<file path="src/rtl/stream_pkg.sv">
// rtl/stream_pkg.sv - shared types and helpers for the stream width converter
package stream_pkg;

  typedef enum logic [1:0] {
    PASS     = 2'd0,
    UPSIZE   = 2'd1,
    DOWNSIZE = 2'd2
  } conv_mode_e;

  typedef enum logic {
    EMPTY = 1'b0,
    DRAIN = 1'b1
  } dsz_state_e;

  // Wide-to-narrow ratio; a zero width yields 1 so elaboration can still report it
  function automatic int ratio_f(input int in_w, input int out_w);
    int hi;
    int lo;
    hi = (in_w > out_w) ? in_w : out_w;
    lo = (in_w > out_w) ? out_w : in_w;
    if (lo <= 0) begin
      return 1;
    end
    return hi / lo;
  endfunction

  function automatic conv_mode_e mode_f(input int in_w, input int out_w);
    if (out_w > in_w) begin
      return UPSIZE;
    end
    if (in_w > out_w) begin
      return DOWNSIZE;
    end
    return PASS;
  endfunction

endpackage

</file>
<file path="src/rtl/stream_reg_slice.sv">
// rtl/stream_reg_slice.sv - full-throughput single-entry valid/ready register stage
module stream_reg_slice #(
  parameter int WIDTH = 8
) (
  input  logic             clk,
  input  logic             rst,
  input  logic [WIDTH-1:0] s_data,
  input  logic             s_valid,
  output logic             s_ready,
  output logic [WIDTH-1:0] m_data,
  output logic             m_valid,
  input  logic             m_ready
);

  logic [WIDTH-1:0] data_q, data_d;
  logic             valid_q, valid_d;

  // The entry is free when empty or when the sink drains it this same cycle
  assign s_ready = !valid_q || m_ready;
  assign m_data  = data_q;
  assign m_valid = valid_q;

  // Load on accept, otherwise drop the entry once the sink takes it
  always_comb begin
    data_d  = data_q;
    valid_d = valid_q;
    if (s_valid && s_ready) begin
      data_d  = s_data;
      valid_d = 1'b1;
    end else if (m_ready) begin
      valid_d = 1'b0;
    end
  end

  // Stage registers
  always_ff @(posedge clk or posedge rst) begin
    if (rst) begin
      data_q  <= '0;
      valid_q <= 1'b0;
    end else begin
      data_q  <= data_d;
      valid_q <= valid_d;
    end
  end

endmodule

</file>
<file path="src/rtl/stream_width_conv.sv">
// rtl/stream_width_conv.sv - valid/ready width converter (pack, slice or pass); framing via STREAM_WIDTH_CONV_LAST_EN
module stream_width_conv
  import stream_pkg::*;
#(
  parameter int IN_WIDTH  = 16,
  parameter int OUT_WIDTH = 32
`ifdef STREAM_WIDTH_CONV_LAST_EN
  ,
  localparam int KEEP_W = (OUT_WIDTH > IN_WIDTH) ? ratio_f(IN_WIDTH, OUT_WIDTH) : 1
`endif
) (
  input  logic                 clk,
  input  logic                 rst,
  input  logic [IN_WIDTH-1:0]  s_data,
  input  logic                 s_valid,
  output logic                 s_ready,
  output logic [OUT_WIDTH-1:0] m_data,
  output logic                 m_valid,
  input  logic                 m_ready
`ifdef STREAM_WIDTH_CONV_LAST_EN
  ,
  input  logic                 s_last,
  output logic                 m_last,
  output logic [KEEP_W-1:0]    m_keep
`endif
);

  localparam int RATIO = ratio_f(IN_WIDTH, OUT_WIDTH);
  localparam int MAXW  = (IN_WIDTH > OUT_WIDTH) ? IN_WIDTH : OUT_WIDTH;
  localparam int MINW  = (IN_WIDTH > OUT_WIDTH) ? OUT_WIDTH : IN_WIDTH;
  localparam conv_mode_e MODE = mode_f(IN_WIDTH, OUT_WIDTH);

`ifdef STREAM_WIDTH_CONV_LAST_EN
  // Slice payload carries last and keep above the data word
  localparam int SL_W = OUT_WIDTH + 1 + KEEP_W;
`else
  localparam int SL_W = OUT_WIDTH;
`endif

  if (MINW <= 0) begin : g_bad_zero
    $error("stream_width_conv: widths must be non-zero");
  end
  if (MINW > 0 && RATIO * MINW != MAXW) begin : g_bad_ratio
    $error("stream_width_conv: wider width must be a multiple of the narrower");
  end

  if (MODE == PASS) begin : g_pass
    logic [SL_W-1:0] sl_in, sl_out;

`ifdef STREAM_WIDTH_CONV_LAST_EN
    assign sl_in = {s_last, 1'b1, s_data};
    assign {m_last, m_keep, m_data} = sl_out;
`else
    assign sl_in  = s_data;
    assign m_data = sl_out;
`endif

    stream_reg_slice #(.WIDTH(SL_W)) u_slice (
      .clk     (clk),
      .rst     (rst),
      .s_data  (sl_in),
      .s_valid (s_valid),
      .s_ready (s_ready),
      .m_data  (sl_out),
      .m_valid (m_valid),
      .m_ready (m_ready)
    );

  end else if (MODE == UPSIZE) begin : g_up
    localparam int CNT_W = $clog2(RATIO);

    logic [CNT_W-1:0]     cnt_q, cnt_d;
    logic [OUT_WIDTH-1:0] pack_q, pack_d;
    logic [OUT_WIDTH-1:0] word;
    logic                 flush;
    logic                 sl_ready;
    logic [SL_W-1:0]      sl_in, sl_out;

    // A beat completes the word on the top lane, or early on a packet end
`ifdef STREAM_WIDTH_CONV_LAST_EN
    assign flush = (cnt_q == CNT_W'(RATIO - 1)) || s_last;
`else
    assign flush = (cnt_q == CNT_W'(RATIO - 1));
`endif

    // Only a completing beat needs room in the output stage
    assign s_ready = !flush || sl_ready;

    // Merge the incoming beat into its lane; lanes above it are still zero
    always_comb begin
      word = pack_q;
      word[cnt_q*IN_WIDTH +: IN_WIDTH] = s_data;
    end

    // Lane counter and partial word; cleared after every emitted word
    always_comb begin
      cnt_d  = cnt_q;
      pack_d = pack_q;
      if (s_valid && s_ready) begin
        if (flush) begin
          cnt_d  = '0;
          pack_d = '0;
        end else begin
          cnt_d  = cnt_q + 1'b1;
          pack_d = word;
        end
      end
    end

    // Packing registers
    always_ff @(posedge clk or posedge rst) begin
      if (rst) begin
        cnt_q  <= '0;
        pack_q <= '0;
      end else begin
        cnt_q  <= cnt_d;
        pack_q <= pack_d;
      end
    end

`ifdef STREAM_WIDTH_CONV_LAST_EN
    logic [KEEP_W-1:0] keep;

    // Lanes 0..cnt hold real data in the word being emitted
    always_comb begin
      keep = '0;
      for (int i = 0; i < KEEP_W; i++) begin
        keep[i] = (i <= int'(cnt_q));
      end
    end

    assign sl_in = {s_last, keep, word};
    assign {m_last, m_keep, m_data} = sl_out;
`else
    assign sl_in  = word;
    assign m_data = sl_out;
`endif

    stream_reg_slice #(.WIDTH(SL_W)) u_slice (
      .clk     (clk),
      .rst     (rst),
      .s_data  (sl_in),
      .s_valid (s_valid && flush),
      .s_ready (sl_ready),
      .m_data  (sl_out),
      .m_valid (m_valid),
      .m_ready (m_ready)
    );

  end else begin : g_down
    localparam int IDX_W = $clog2(RATIO);

    dsz_state_e          state_q, state_d;
    logic [IDX_W-1:0]    idx_q, idx_d;
    logic [IN_WIDTH-1:0] hold_q, hold_d;
    logic                last_slice;

    assign last_slice = (idx_q == IDX_W'(RATIO - 1));
    // Reload is allowed while the final slice is being taken, avoiding a bubble
    assign s_ready    = (state_q == EMPTY) || (last_slice && m_ready);
    assign m_valid    = (state_q == DRAIN);
    assign m_data     = hold_q[idx_q*OUT_WIDTH +: OUT_WIDTH];

`ifdef STREAM_WIDTH_CONV_LAST_EN
    logic last_q, last_d;
    assign m_last = m_valid && last_slice && last_q;
    assign m_keep = 1'b1;
`endif

    // Load a new word on accept, otherwise step through slices as they drain
    always_comb begin
      state_d = state_q;
      idx_d   = idx_q;
      hold_d  = hold_q;
`ifdef STREAM_WIDTH_CONV_LAST_EN
      last_d  = last_q;
`endif
      if (s_valid && s_ready) begin
        state_d = DRAIN;
        idx_d   = '0;
        hold_d  = s_data;
`ifdef STREAM_WIDTH_CONV_LAST_EN
        last_d  = s_last;
`endif
      end else if (m_valid && m_ready) begin
        if (last_slice) begin
          state_d = EMPTY;
          idx_d   = '0;
        end else begin
          idx_d = idx_q + 1'b1;
        end
      end
    end

    // EMPTY/DRAIN state machine with its hold register
    always_ff @(posedge clk or posedge rst) begin
      if (rst) begin
        state_q <= EMPTY;
        idx_q   <= '0;
        hold_q  <= '0;
`ifdef STREAM_WIDTH_CONV_LAST_EN
        last_q  <= 1'b0;
`endif
      end else begin
        state_q <= state_d;
        idx_q   <= idx_d;
        hold_q  <= hold_d;
`ifdef STREAM_WIDTH_CONV_LAST_EN
        last_q  <= last_d;
`endif
      end
    end
  end

endmodule

</file>
<file path="config.mk">
export PLATFORM = asap7
export DESIGN_NAME = stream_width_conv
export DESIGN_NICKNAME = d
export VERILOG_FILES = /design/src/rtl/stream_pkg.sv /design/src/rtl/stream_reg_slice.sv /design/src/rtl/stream_width_conv.sv
export SDC_FILE = /design/constraint.sdc
export NUM_CORES = 1
export LEC_CHECK = 0
export BUFFER_PORTS_ARGS = -buffer_cell BUFx2_ASAP7_75t_R
export CAP_MARGIN = 20
export CORE_UTILIZATION = 30
export CORNER = WC
export DETAILED_ROUTE_END_ITERATION = 12
export SETUP_SLACK_MARGIN = 10.0
export SKIP_LAST_GASP = 1
export SLEW_MARGIN = 25
export SYNTH_ARGS = -nofsm -noshare
export SYNTH_HDL_FRONTEND = slang
export SYNTH_HIERARCHICAL = 1
export SYNTH_MINIMUM_KEEP_SIZE = 0
export SYNTH_SLANG_ARGS = --single-unit
</file>
<file path="constraint.sdc">
# times in ps, capacitances in fF
create_clock -name clk -period 445 [get_ports clk]
set_input_delay 22.25 -clock clk [delete_from_list [all_inputs] [get_ports clk]]
set_output_delay 22.25 -clock clk [all_outputs]
set_load 2 [all_outputs]
</file>
==> summary.txt, run 1 <==
Clock tree
  • Worst-Skew Late Latency: 90 ps
  • CTS tree: done
  • H-tree levels: 3
  • Clock-pin slew on the worst setup and hold paths: 31 ps
  • Clk sinks: 66
  • CTS Buf Count: 9
  • CTS root buf: BUFx4
  • Max clock buf depth: 2

Place
  • I/O Buffers: 53
  • Dpl cells: 504
  • Gp weighted congestion: 0.522
  • Setup Slack @ Placement: 49.7 ps
  • Hpwl dp: 638 um

Power and ir drop
  • Static Leak: 504 nW
  • Peak supply drop: 1.68 mV
  • PwrDens: 7770 nW/um^2

Timing
  • Final Max Tran Viols: 0
  • Tcrit/Tclk final: 89.2%
  • Worst slew margin: 56.3%
  • Max frequency: 2520 MHz
  • Worst Tran Pin Value: 140 ps
  • RSZ-0062 raised after global routing: false
  • Count of final setup violators: 0
  • Clock Skew: 5.95 ps
  • Endpoints failing hold: 0
  • Slack of the critical path: 48.2 ps
  • Final TNS setup: 0 ps
  • Minimum clock period: 397 ps

Worst setup path
  • Critical path data required time: 506 ps
  • Worst setup SP type: flip-flop
  • Setup CP Type: flip-flop to flip-flop
  • Worst Path Arrival: 458 ps
  • Worst Setup End Kind: flip-flop
  • Worst-path fanout max: 36

Floorplan
  • Die W: 14.6 um
  • Die Height: 14.6 um
  • Initial Util: 30.6%
  • I/O pins: 54
  • Die area: 214 sq um
  • Std-Cell Rows: 46
  • Core area: 156 sq um

Run
  • Max cap viols: 0

Logic synthesis
  • Syn Inst Count: 328
  • Syn Std Cell Area: 47.8 sq um
  • Netlist cell types: 20
  • Register area share after synthesis: 52.3%
  • Yosys warns: 33
  • #FFs+latches synth: 66
  • Synthesized area per cell: 0.146 sq um

Routing
  • # DRC: 0
  • Routed Antenna Nets: 0
  • DRT Wirelength: 933 um
  • Via density per instance: 5.65
  • WL per Instance: 1.67 um
  • DRT Pass-1 Iters: 4
  • DRT iter0 DRCs: 88
  • Via count: 3163

Layout
  • Post-Layout Cell Count: 560
  • Final nets: 483
  • Multi-input logic area: 16.2 sq um
  • Register area: 25.0 sq um
  • FILL cells: 783
  • Ant. Diodes: 0
  • Area added between synthesis and finish: 23.5%
  • Share of cells above drive strength 1: 36.1%

GRT
  • Largest net degree at the start of global routing: 41
  • Global-route wire length before repair: 1530 um
  • Total GRT Usage: 5.69%
  • GRT Residual Overflow: 0
  • Vias in the first global route: 2988

Worst hold path
  • Min-delay worst type: input pin to flip-flop

Outcome
  • Status: completed
-- cell usage in the layout, fill, tap and decap left out, drive strengths merged --
master and n:
AND2 17, AND3 1, AO21 16, AO32 16
AOI21 1, BUF 114, DFFASRHQN 66, INV 54
NAND2 50, NOR2 16, OA21 32, OAI21 17
OR2 2, TIEHI 66
-- report_power, final --
| part | switching, W | internal (W) | total (W) | leakage [nW] |
|---|---|---|---|---|
| logic | 0.0000854 | 0.0000843 | 0.000170 | 320 |
| clock network | 0.0000458 | 0.0000640 | 0.000110 | 35.1 |
| registers | 0.0000220 | 0.000157 | 0.000179 | 149 |
| total | 0.000153 | 0.000305 | 0.000459 | 504 |
-- worst paths after layout --
check                                startpoint                     end  slack, ps  depth (start not counted)
worst max-delay path                 g_up.cnt_q  g_up.u_slice/m_data[3]         48                          6
worst min-delay path                    m_ready    g_up.u_slice/m_valid          5                          4
worst max register to register       g_up.cnt_q  g_up.u_slice/m_data[3]         48                          6
worst min register to register  g_up.pack_q[31]         g_up.pack_q[31]         92                          1
max in group asynchronous                   rst          g_up.pack_q[2]        303                          7
min in group asynchronous                   rst          g_up.pack_q[3]         22                          5
-- cell type report --
| class | count | share of cell area, % |
|---|---|---|
| clock buffer | 16 | 3.38 |
| tie | 66 | 4.89 |
| tap | 92 | 4.54 |
| multi-input combinational | 168 | 27.5 |
| inverter | 54 | 4.10 |
| timing repair buffer | 98 | 13.2 |
| sequential | 66 | 42.4 |
-- layer usage --
metal  share of wire (%)  routed length (um)  track usage [%]
M6                     0                   0                0
M4                   7.5                  70             1.84
M2                    39                 366             12.9
M3                    49                 456             10.9
M7                     0                   0                0
M5                   4.3                  40             2.33
-- state kept, by name, summed over array words and instances (netlist names) --
name,cells
g_up.pack_q,32
g_up.cnt_q,1
g_up.u_slice/m_valid,1
g_up.u_slice/m_data,32
-- stage by stage --
step           hold WS (ps)  utilization (%)  total power, W  area [sq um]
5_1_grt               0.254             37.8        0.000479          59.0
4_1_cts                2.58             37.2        0.000462          58.1
6_report               5.34             37.8        0.000459          59.0
3_5_place_dp           69.3             34.3        0.000347          53.7
3_3_place_gp           68.4             34.3        0.000347          53.7
2_1_floorplan          60.8                -        0.000317          50.6
-- timing repair --
action / in CTS / in global routing
hold endpoints to repair: 92 / 14
endpoints found under the setup margin: 0 / 1
setup buffers: 0 / 0
hold buffers: 34 / 2
resized for setup: 0 / 1
-- synth_stat cells (all sizes together) --
cell type / number / area, sq um
OAI21: 17 / 1.98
INV: 54 / 2.36
BUF: 38 / 4.11
OA21: 32 / 3.27
NAND2: 50 / 4.43
NOR2: 16 / 1.40
AO21: 16 / 1.40
DFFASRHQN: 66 / 25.0
OR2: 2 / 0.204
AND2: 17 / 1.49
TIEHI: 2 / 0.0875
AO32: 16 / 1.87
AND3: 1 / 0.0875
AOI21: 1 / 0.117
-- worst max-delay path, stage by stage, from the launching register on --
cell	delay [ps]
DFFASRHQNx1	108
INVx3	45
AND2x2	44
OAI21x1	20
BUFx5	62
NAND2x1	33
OA21x2	36
-- cells by family (layout without fill, tap and decap cells) --
family | count (synthesis) | after routing | synth area share (%)
AOI/OAI and AO/OA | 82 | 82 | 18.0
DFF | 66 | 66 | 52.3
other | 2 | 66 | 0.183
and+or+nand+nor | 86 | 86 | 15.9
buffers and inverters | 92 | 168 | 13.5
No activity file was read; power rests on OpenSTA's default activity.
==> run 2, diff against run 1 <==
==> constraint.sdc (replaced) <==
# times in ps, capacitances in fF
create_clock -name clk -period 475 [get_ports clk]
set_input_delay 23.75 -clock clk [delete_from_list [all_inputs] [get_ports clk]]
set_output_delay 23.75 -clock clk [all_outputs]
set_load 2 [all_outputs]
==> run 2 against run 1 <==
  * First-iteration DRC count is 33% lower
  * Combinational power is 6% lower
  * Worst hold slack worse by 2.1 ps
  * Via count is 1.8% lower
  * Register-to-register slack better by 23 ps
  * Highest routed layer unchanged
==> summary.txt, run 2 (synthesis gave the netlist of run 1 again) <==
Outcome
  • Status: completed

Power and ir drop
  • Power Total: 0.000406 W (-12%)
  • Switching part of the total: 34.3% (+0.88 points)
  • Peak supply drop: 1.56 mV (-7.3%)
  • PwrDens: 6960 nW/um^2 (-10%)
  • Cell Int Power: 0.000266 W (-13%)
  • Sequential Power Share: 41.1% (+2.1 points)
  • Logic pwr share: 39.1% (+2.0 points)
  • Static Leak: 488 nW (-3.2%)
  • Clock Power Share: 19.8% (-4.2 points)
  • Switching pwr: 0.000139 W (-9.3%)

Layout
  • Most common cell after layout, fill and taps aside: BUFx2
  • Most frequent cells in the layout: BUFx2 (94), DFFASRHQNx1 (66), TIEHIx1 (66)
  • Share of cells above drive strength 1: 35.7% (-0.41 points)
  • Final Util: 37.3% (-0.48 points)
  • Final nets: 483 (unchanged)
  • Ant. Diodes: 0 (unchanged)
  • Area added between synthesis and finish: 21.9%

Clock tree
  • H-tree levels: 3 (unchanged)
  • CTS root buf: BUFx4
  • CTS tree: done
  • CTS Buf Count: 9 (unchanged)
  • Worst-Skew Late Latency: 89 ps (about the same)
  • Post-CTS Resized: 0 (unchanged)
  • Clk sinks: 66 (unchanged)
  • Postcts setup bufs: 0 (unchanged)
  • Max clock buf depth: 2 (unchanged)
  • Clock-pin slew on the worst setup and hold paths: 29 ps (-2 ps)

Floorplan
  • Die W: 14.6 um (unchanged)
  • Core area: 156 sq um (unchanged)
  • Die area: 214 sq um (unchanged)
  • I/O pins: 54 (unchanged)
  • Die Height: 14.6 um (unchanged)
  • Std-Cell Rows: 46 (unchanged)
  • Initial Util: 30.6% (unchanged)

Routing
  • DRT iter0 DRCs: 59 (-33%)
  • Routed Antenna Nets: 0 (unchanged)
  • # DRC: 0 (unchanged)
  • Via density per instance: 5.58 (-1.3%)
  • WL per Instance: 1.60 um (-3.9%)
  • Via count: 3106 (-1.8%)
  • DRT Wirelength: 892 um (-4.4%)
  • DRT Pass-1 Iters: 2 (-2)

Timing
  • Final Max Tran Viols: 0 (unchanged)
  • Clock Skew: 6.05 ps (+0.101 ps)
  • Count of final setup violators: 0 (unchanged)
  • Final TNS setup: 0 ps (unchanged)
  • Max frequency: 2360 MHz
  • RSZ-0062 raised after global routing: false
  • Endpoints failing hold: 0 (unchanged)
  • Worst Tran Pin Value: 193 ps (+52.9 ps)
  • Tcrit/Tclk final: 89.2%
  • WHS: 3.28 ps (-2.06 ps)
  • Minimum clock period: 423 ps
  • Worst slew margin: 39.8% (-17 points)

Worst setup path
  • RR Startpoint: g_up.cnt_q
  • Critical Path Source: g_up.cnt_q
  • Critical path data required time: 451 ps (-55 ps)
  • Worst Setup End Kind: output pin
  • Worst setup SP type: flip-flop
  • Setup CP Type: flip-flop to output pin
  • Worst-path fanout max: 34 (-5.6%)
  • Worst Path Arrival: 400 ps (-58 ps)

Place
  • Hpwl dp: 645 um (+1.2%)
  • I/O Buffers: 53 (unchanged)
  • Gp weighted congestion: 0.515 (-1.3%)

Worst hold path
  • Min-delay worst type: input pin to flip-flop
  • Hold Crit Start: s_data[13]

Run
  • Max cap viols: 0 (unchanged)

GRT
  • Global-route wire length before repair: 1440 um (-5.4%)
  • Largest net degree at the start of global routing: 45 (+9.8%)
  • Total GRT Usage: 5.36% (-0.33 points)
  • GRT Residual Overflow: 0 (unchanged)
  • Vias in the first global route: 2924 (-2.1%)
[run 2: worst paths after layout]
path                                           end  slack, ps  depth (start not counted)
max                                        s_ready         52                          3
min                                g_up.pack_q[13]          3                          3
max reg2reg                g_up.u_slice/m_data[25]         71                          5
min reg2reg                        g_up.pack_q[24]         92                          1
max in group asynchronous          g_up.pack_q[20]        321                          7
min in group asynchronous  g_up.u_slice/m_data[11]         27                          5
[run 2: repair_timing]
item / 4_1_cts / 5_1_grt
endpoints found under the setup margin: 0 / 0
endpoints found under the hold margin: 85 / 21
hold buffers: 26 / 9
[run 2: worst max-delay path, stage by stage, from the launching register on]
cell and delay (ps):
DFFASRHQNx1 100, BUFx2 102, OR2x2 72, BUFx2 37
[run 2: area by class of cell]
| type | instances | area (sq um) |
|---|---|---|
| repair buffers | 98 | 7.64 |
| flip-flops and latches | 66 | 25.0 |
| well taps | 92 | 2.68 |
| fillers | 854 | 98.0 |
| clock buffers | 13 | 1.41 |
| inverters | 54 | 2.42 |
| tie cells | 66 | 2.89 |
| multi-input cells | 168 | 16.2 |
[run 2: stage by stage]
step	instance area, sq um	setup WS, ps	cells
6_report	58.3	51.5	557
2_1_floorplan	50.6	35.9	392
3_3_place_gp	53.6	83.0	505
5_1_grt	58.3	31.9	557
3_5_place_dp	53.6	76.8	505
4_1_cts	56.9	47.3	544
[run 2: power by group through the flow]
stage / Clock, W / Combinational (W) / Sequential [W]
finish: 0.0000803 / 0.000159 / 0.000167
global route: 0.0000863 / 0.000169 / 0.000169
CTS: 0.0000820 / 0.000159 / 0.000167
detailed placement: 0 / 0.000156 / 0.000169
global placement: 0 / 0.000154 / 0.000170
floorplan: 0 / 0.000130 / 0.000167
[run 2: routing by layer]
metal | global-route usage, % | wire, um | vias up
M6 | 0 | 0 | 0
M3 | 10.8 | 444 | 145
M2 | 11.8 | 348 | 1712
M4 | 1.92 | 70 | 40
M5 | 1.65 | 27 | 0
M7 | 0 | 0 | -
M1 | - | - | 1209
==> run 3, diff against run 2 <==
--- a/config.mk
+++ b/config.mk
@@ -5,11 +5,11 @@
 export SDC_FILE = /design/constraint.sdc
 export NUM_CORES = 1
 export LEC_CHECK = 0
-export BUFFER_PORTS_ARGS = -buffer_cell BUFx2_ASAP7_75t_R
 export CAP_MARGIN = 20
 export CORE_UTILIZATION = 30
 export CORNER = WC
 export DETAILED_ROUTE_END_ITERATION = 12
+export DONT_BUFFER_PORTS = 1
 export SETUP_SLACK_MARGIN = 10.0
 export SKIP_LAST_GASP = 1
 export SLEW_MARGIN = 25
==> run 3 against run 2 <==
  * Worst hold slack better by 1.2 ps
  * Via count down 1.4%
  * Cell count shrank 5.2%
  * Clock power increased by 28%
  * Highest routed layer unchanged
==> summary.txt, run 3 (synthesis gave the netlist of run 1 again) <==
Place
  • Placed cell area: 50.1 sq um (-6.6%)
  • Hpwl dp: 640 um (-0.82%)
  • Gp weighted congestion: 0.539 (+4.8%)
  • I/O Buffers: 0 (-100%)

Power and ir drop
  • Cell Int Power: 0.000269 W (+1.2%)
  • Clock Power Share: 25.2% (+5.4 points)
  • Sequential Power Share: 40.6% (-0.5 points)
  • Switching pwr: 0.000140 W (+0.35%)
  • Power Total: 0.000409 W (+0.93%)
  • Logic pwr share: 34.2% (-4.9 points)
  • Switching part of the total: 34.1% (-0.20 points)
  • PwrDens: 7250 nW/um^2 (+4.3%)
  • Static Leak: 477 nW (-2.3%)
  • Peak supply drop: 1.33 mV (-15%)

Layout
  • Ant. Diodes: 0 (unchanged)
  • Share of cells above drive strength 1: 31.4% (-4.3 points)
  • Most frequent cells in the layout: DFFASRHQNx1 (66), TIEHIx1 (66), BUFx2 (61)
  • Area added between synthesis and finish: 18.0%
  • Final nets: 452 (-6.4%)
  • Final Util: 36.1% (-1.2 points)
  • Post-layout instance area: 56.4 sq um (-3.2%)

Worst setup path
  • Worst setup SP type: flip-flop
  • Worst path max stage delay: 108 ps (+6 ps)
  • Worst Path Arrival: 494 ps (+94 ps)
  • Cell Chain, Critical Path: BUFx2 -> OR2x2 -> NAND2x2 -> AO32x1 -> BUFx2
  • CP delay by family, top: buffers and inverters
  • Critical path data required time: 538 ps (+86 ps)
  • WP buf/inv: 2 (unchanged)
  • Critical path's slowest cell: DFFASRHQNx1
  • Worst Setup End Kind: flip-flop
  • Critical path's most frequent cell: BUFx2
  • Worst-path fanout max: 34 (unchanged)
  • Setup CP Type: flip-flop to flip-flop

Timing
  • Max frequency: 2320 MHz (-1.9%)
  • Minimum clock period: 432 ps (+8.05 ps)
  • RSZ-0062 raised after global routing: false
  • Final Max Tran Viols: 0 (unchanged)
  • WHS: 4.49 ps (+1.22 ps)
  • Count of final setup violators: 0 (unchanged)
  • Clock Skew: 5.90 ps (-0.152 ps)
  • Worst slew margin: 43.7% (+3.9 points)
  • Tcrit/Tclk final: 90.8% (+1.7 points)
  • Worst Tran Pin Value: 180 ps (-12.4 ps)
  • Final TNS setup: 0 ps (unchanged)
  • Endpoints failing hold: 0 (unchanged)

Clock tree
  • CTS root buf: BUFx4
  • CTS Buf Count: 9 (unchanged)
  • CTS tree: done
  • Post-CTS Resized: 0 (unchanged)
  • Clk sinks: 66 (unchanged)
  • Clock-pin slew on the worst setup and hold paths: 30 ps (about the same)
  • H-tree levels: 3 (unchanged)
  • Worst-Skew Late Latency: 91 ps (+2 ps)
  • Max clock buf depth: 2 (unchanged)

Routing
  • WL M3: 442 um (-0.45%)
  • # DRC: 0 (unchanged)
  • Routed Antenna Nets: 0 (unchanged)
  • DRT Wirelength: 926 um (+3.8%)
  • Via density per instance: 5.80 (+4.1%)
  • WL per Instance: 1.75 um (+9.5%)
  • DRT Pass-1 Iters: 3 (+1)
  • M4 wire length: 77 um (+10%)
  • Via count: 3064 (-1.4%)
  • M2 WL: 365 um (+4.9%)
  • DRT iter0 DRCs: 39 (-34%)

Floorplan
  • Std-Cell Rows: 46 (unchanged)
  • Die W: 14.6 um (unchanged)
  • Initial Util: 30.6% (unchanged)
  • Die area: 214 sq um (unchanged)
  • I/O pins: 54 (unchanged)
  • Die Height: 14.6 um (unchanged)
  • Core area: 156 sq um (unchanged)

GRT
  • Global-route wire length before repair: 1500 um (+4.0%)
  • Largest net degree at the start of global routing: 35 (-22%)
  • Vias in the first global route: 2972 (+1.6%)
  • Total GRT Usage: 5.62% (+0.26 points)
  • GRT Residual Overflow: 0 (unchanged)

Worst hold path
  • Min-delay worst type: input pin to flip-flop

Run
  • Max cap viols: 0 (unchanged)

Outcome
  • Status: completed
==> run 3: stage by stage <==
step                std cells  worst slack [ps]
finish                    528              43.5
CTS                       525              45.3
detailed placement        455              77.4
floorplan                 392              35.9
global placement          455              82.5
global route              528              27.4
==> run 3: final cells by class <==
cell class / instances / area (sq um)
Clock buffer: 15 / 1.95
Tap cell: 92 / 2.68
Fill cell: 781 / 99.8
Multi-Input combinational cell: 168 / 16.2
Tie cell: 66 / 2.89
Inverter: 54 / 2.43
Timing Repair Buffer: 67 / 5.22
Sequential cell: 66 / 25.0
==> run 3: power groups by stage <==
stage	sequential [W]	combinational [W]	clock [W]
3_5_place_dp	0.000169	0.000129	0
5_1_grt	0.000168	0.000149	0.000110
2_1_floorplan	0.000167	0.000130	0
3_3_place_gp	0.000169	0.000128	0
6_report	0.000166	0.000140	0.000103
4_1_cts	0.000167	0.000141	0.000105
==> run 3: worst paths after layout <==
check,from,endpoint,slack (ps),depth (start not counted)
worst max-delay path,g_up.cnt_q,g_up.pack_q[9],43,5
worst min-delay path,s_valid,g_up.cnt_q,4,3
min in group asynchronous,rst,g_up.u_slice/m_data[8],26,4
worst min register to register,g_up.pack_q[25],g_up.pack_q[25],93,1
max in group asynchronous,rst,g_up.pack_q[24],317,7
worst max register to register,g_up.cnt_q,g_up.pack_q[9],43,5
==> run 3: what timing repair did <==
item / 4_1_cts / 5_1_grt
hold buffers: 55 / 1
hold endpoints to repair: 120 / 8
setup buffers: 0 / 0
==> run 3: layer usage <==
| layer | global-route usage, % | up-vias | share of wire [%] |
|---|---|---|---|
| M4 | 2.18 | 42 | 8.3 |
| M7 | 0 | - | 0 |
| M3 | 10.6 | 134 | 48 |
| M1 | - | 1149 | - |
| M6 | 0 | 0 | 0 |
| M5 | 2.60 | 0 | 4.3 |
| M2 | 12.3 | 1739 | 39 |
==> run 3: tightest hold or removal path: cells and delay by family <==
| kind | cells | cell delay [ps] |
|---|---|---|
| AO/OA/AOI/OAI | 1 | 16 |
| buffers and inverters | 2 | 76 |
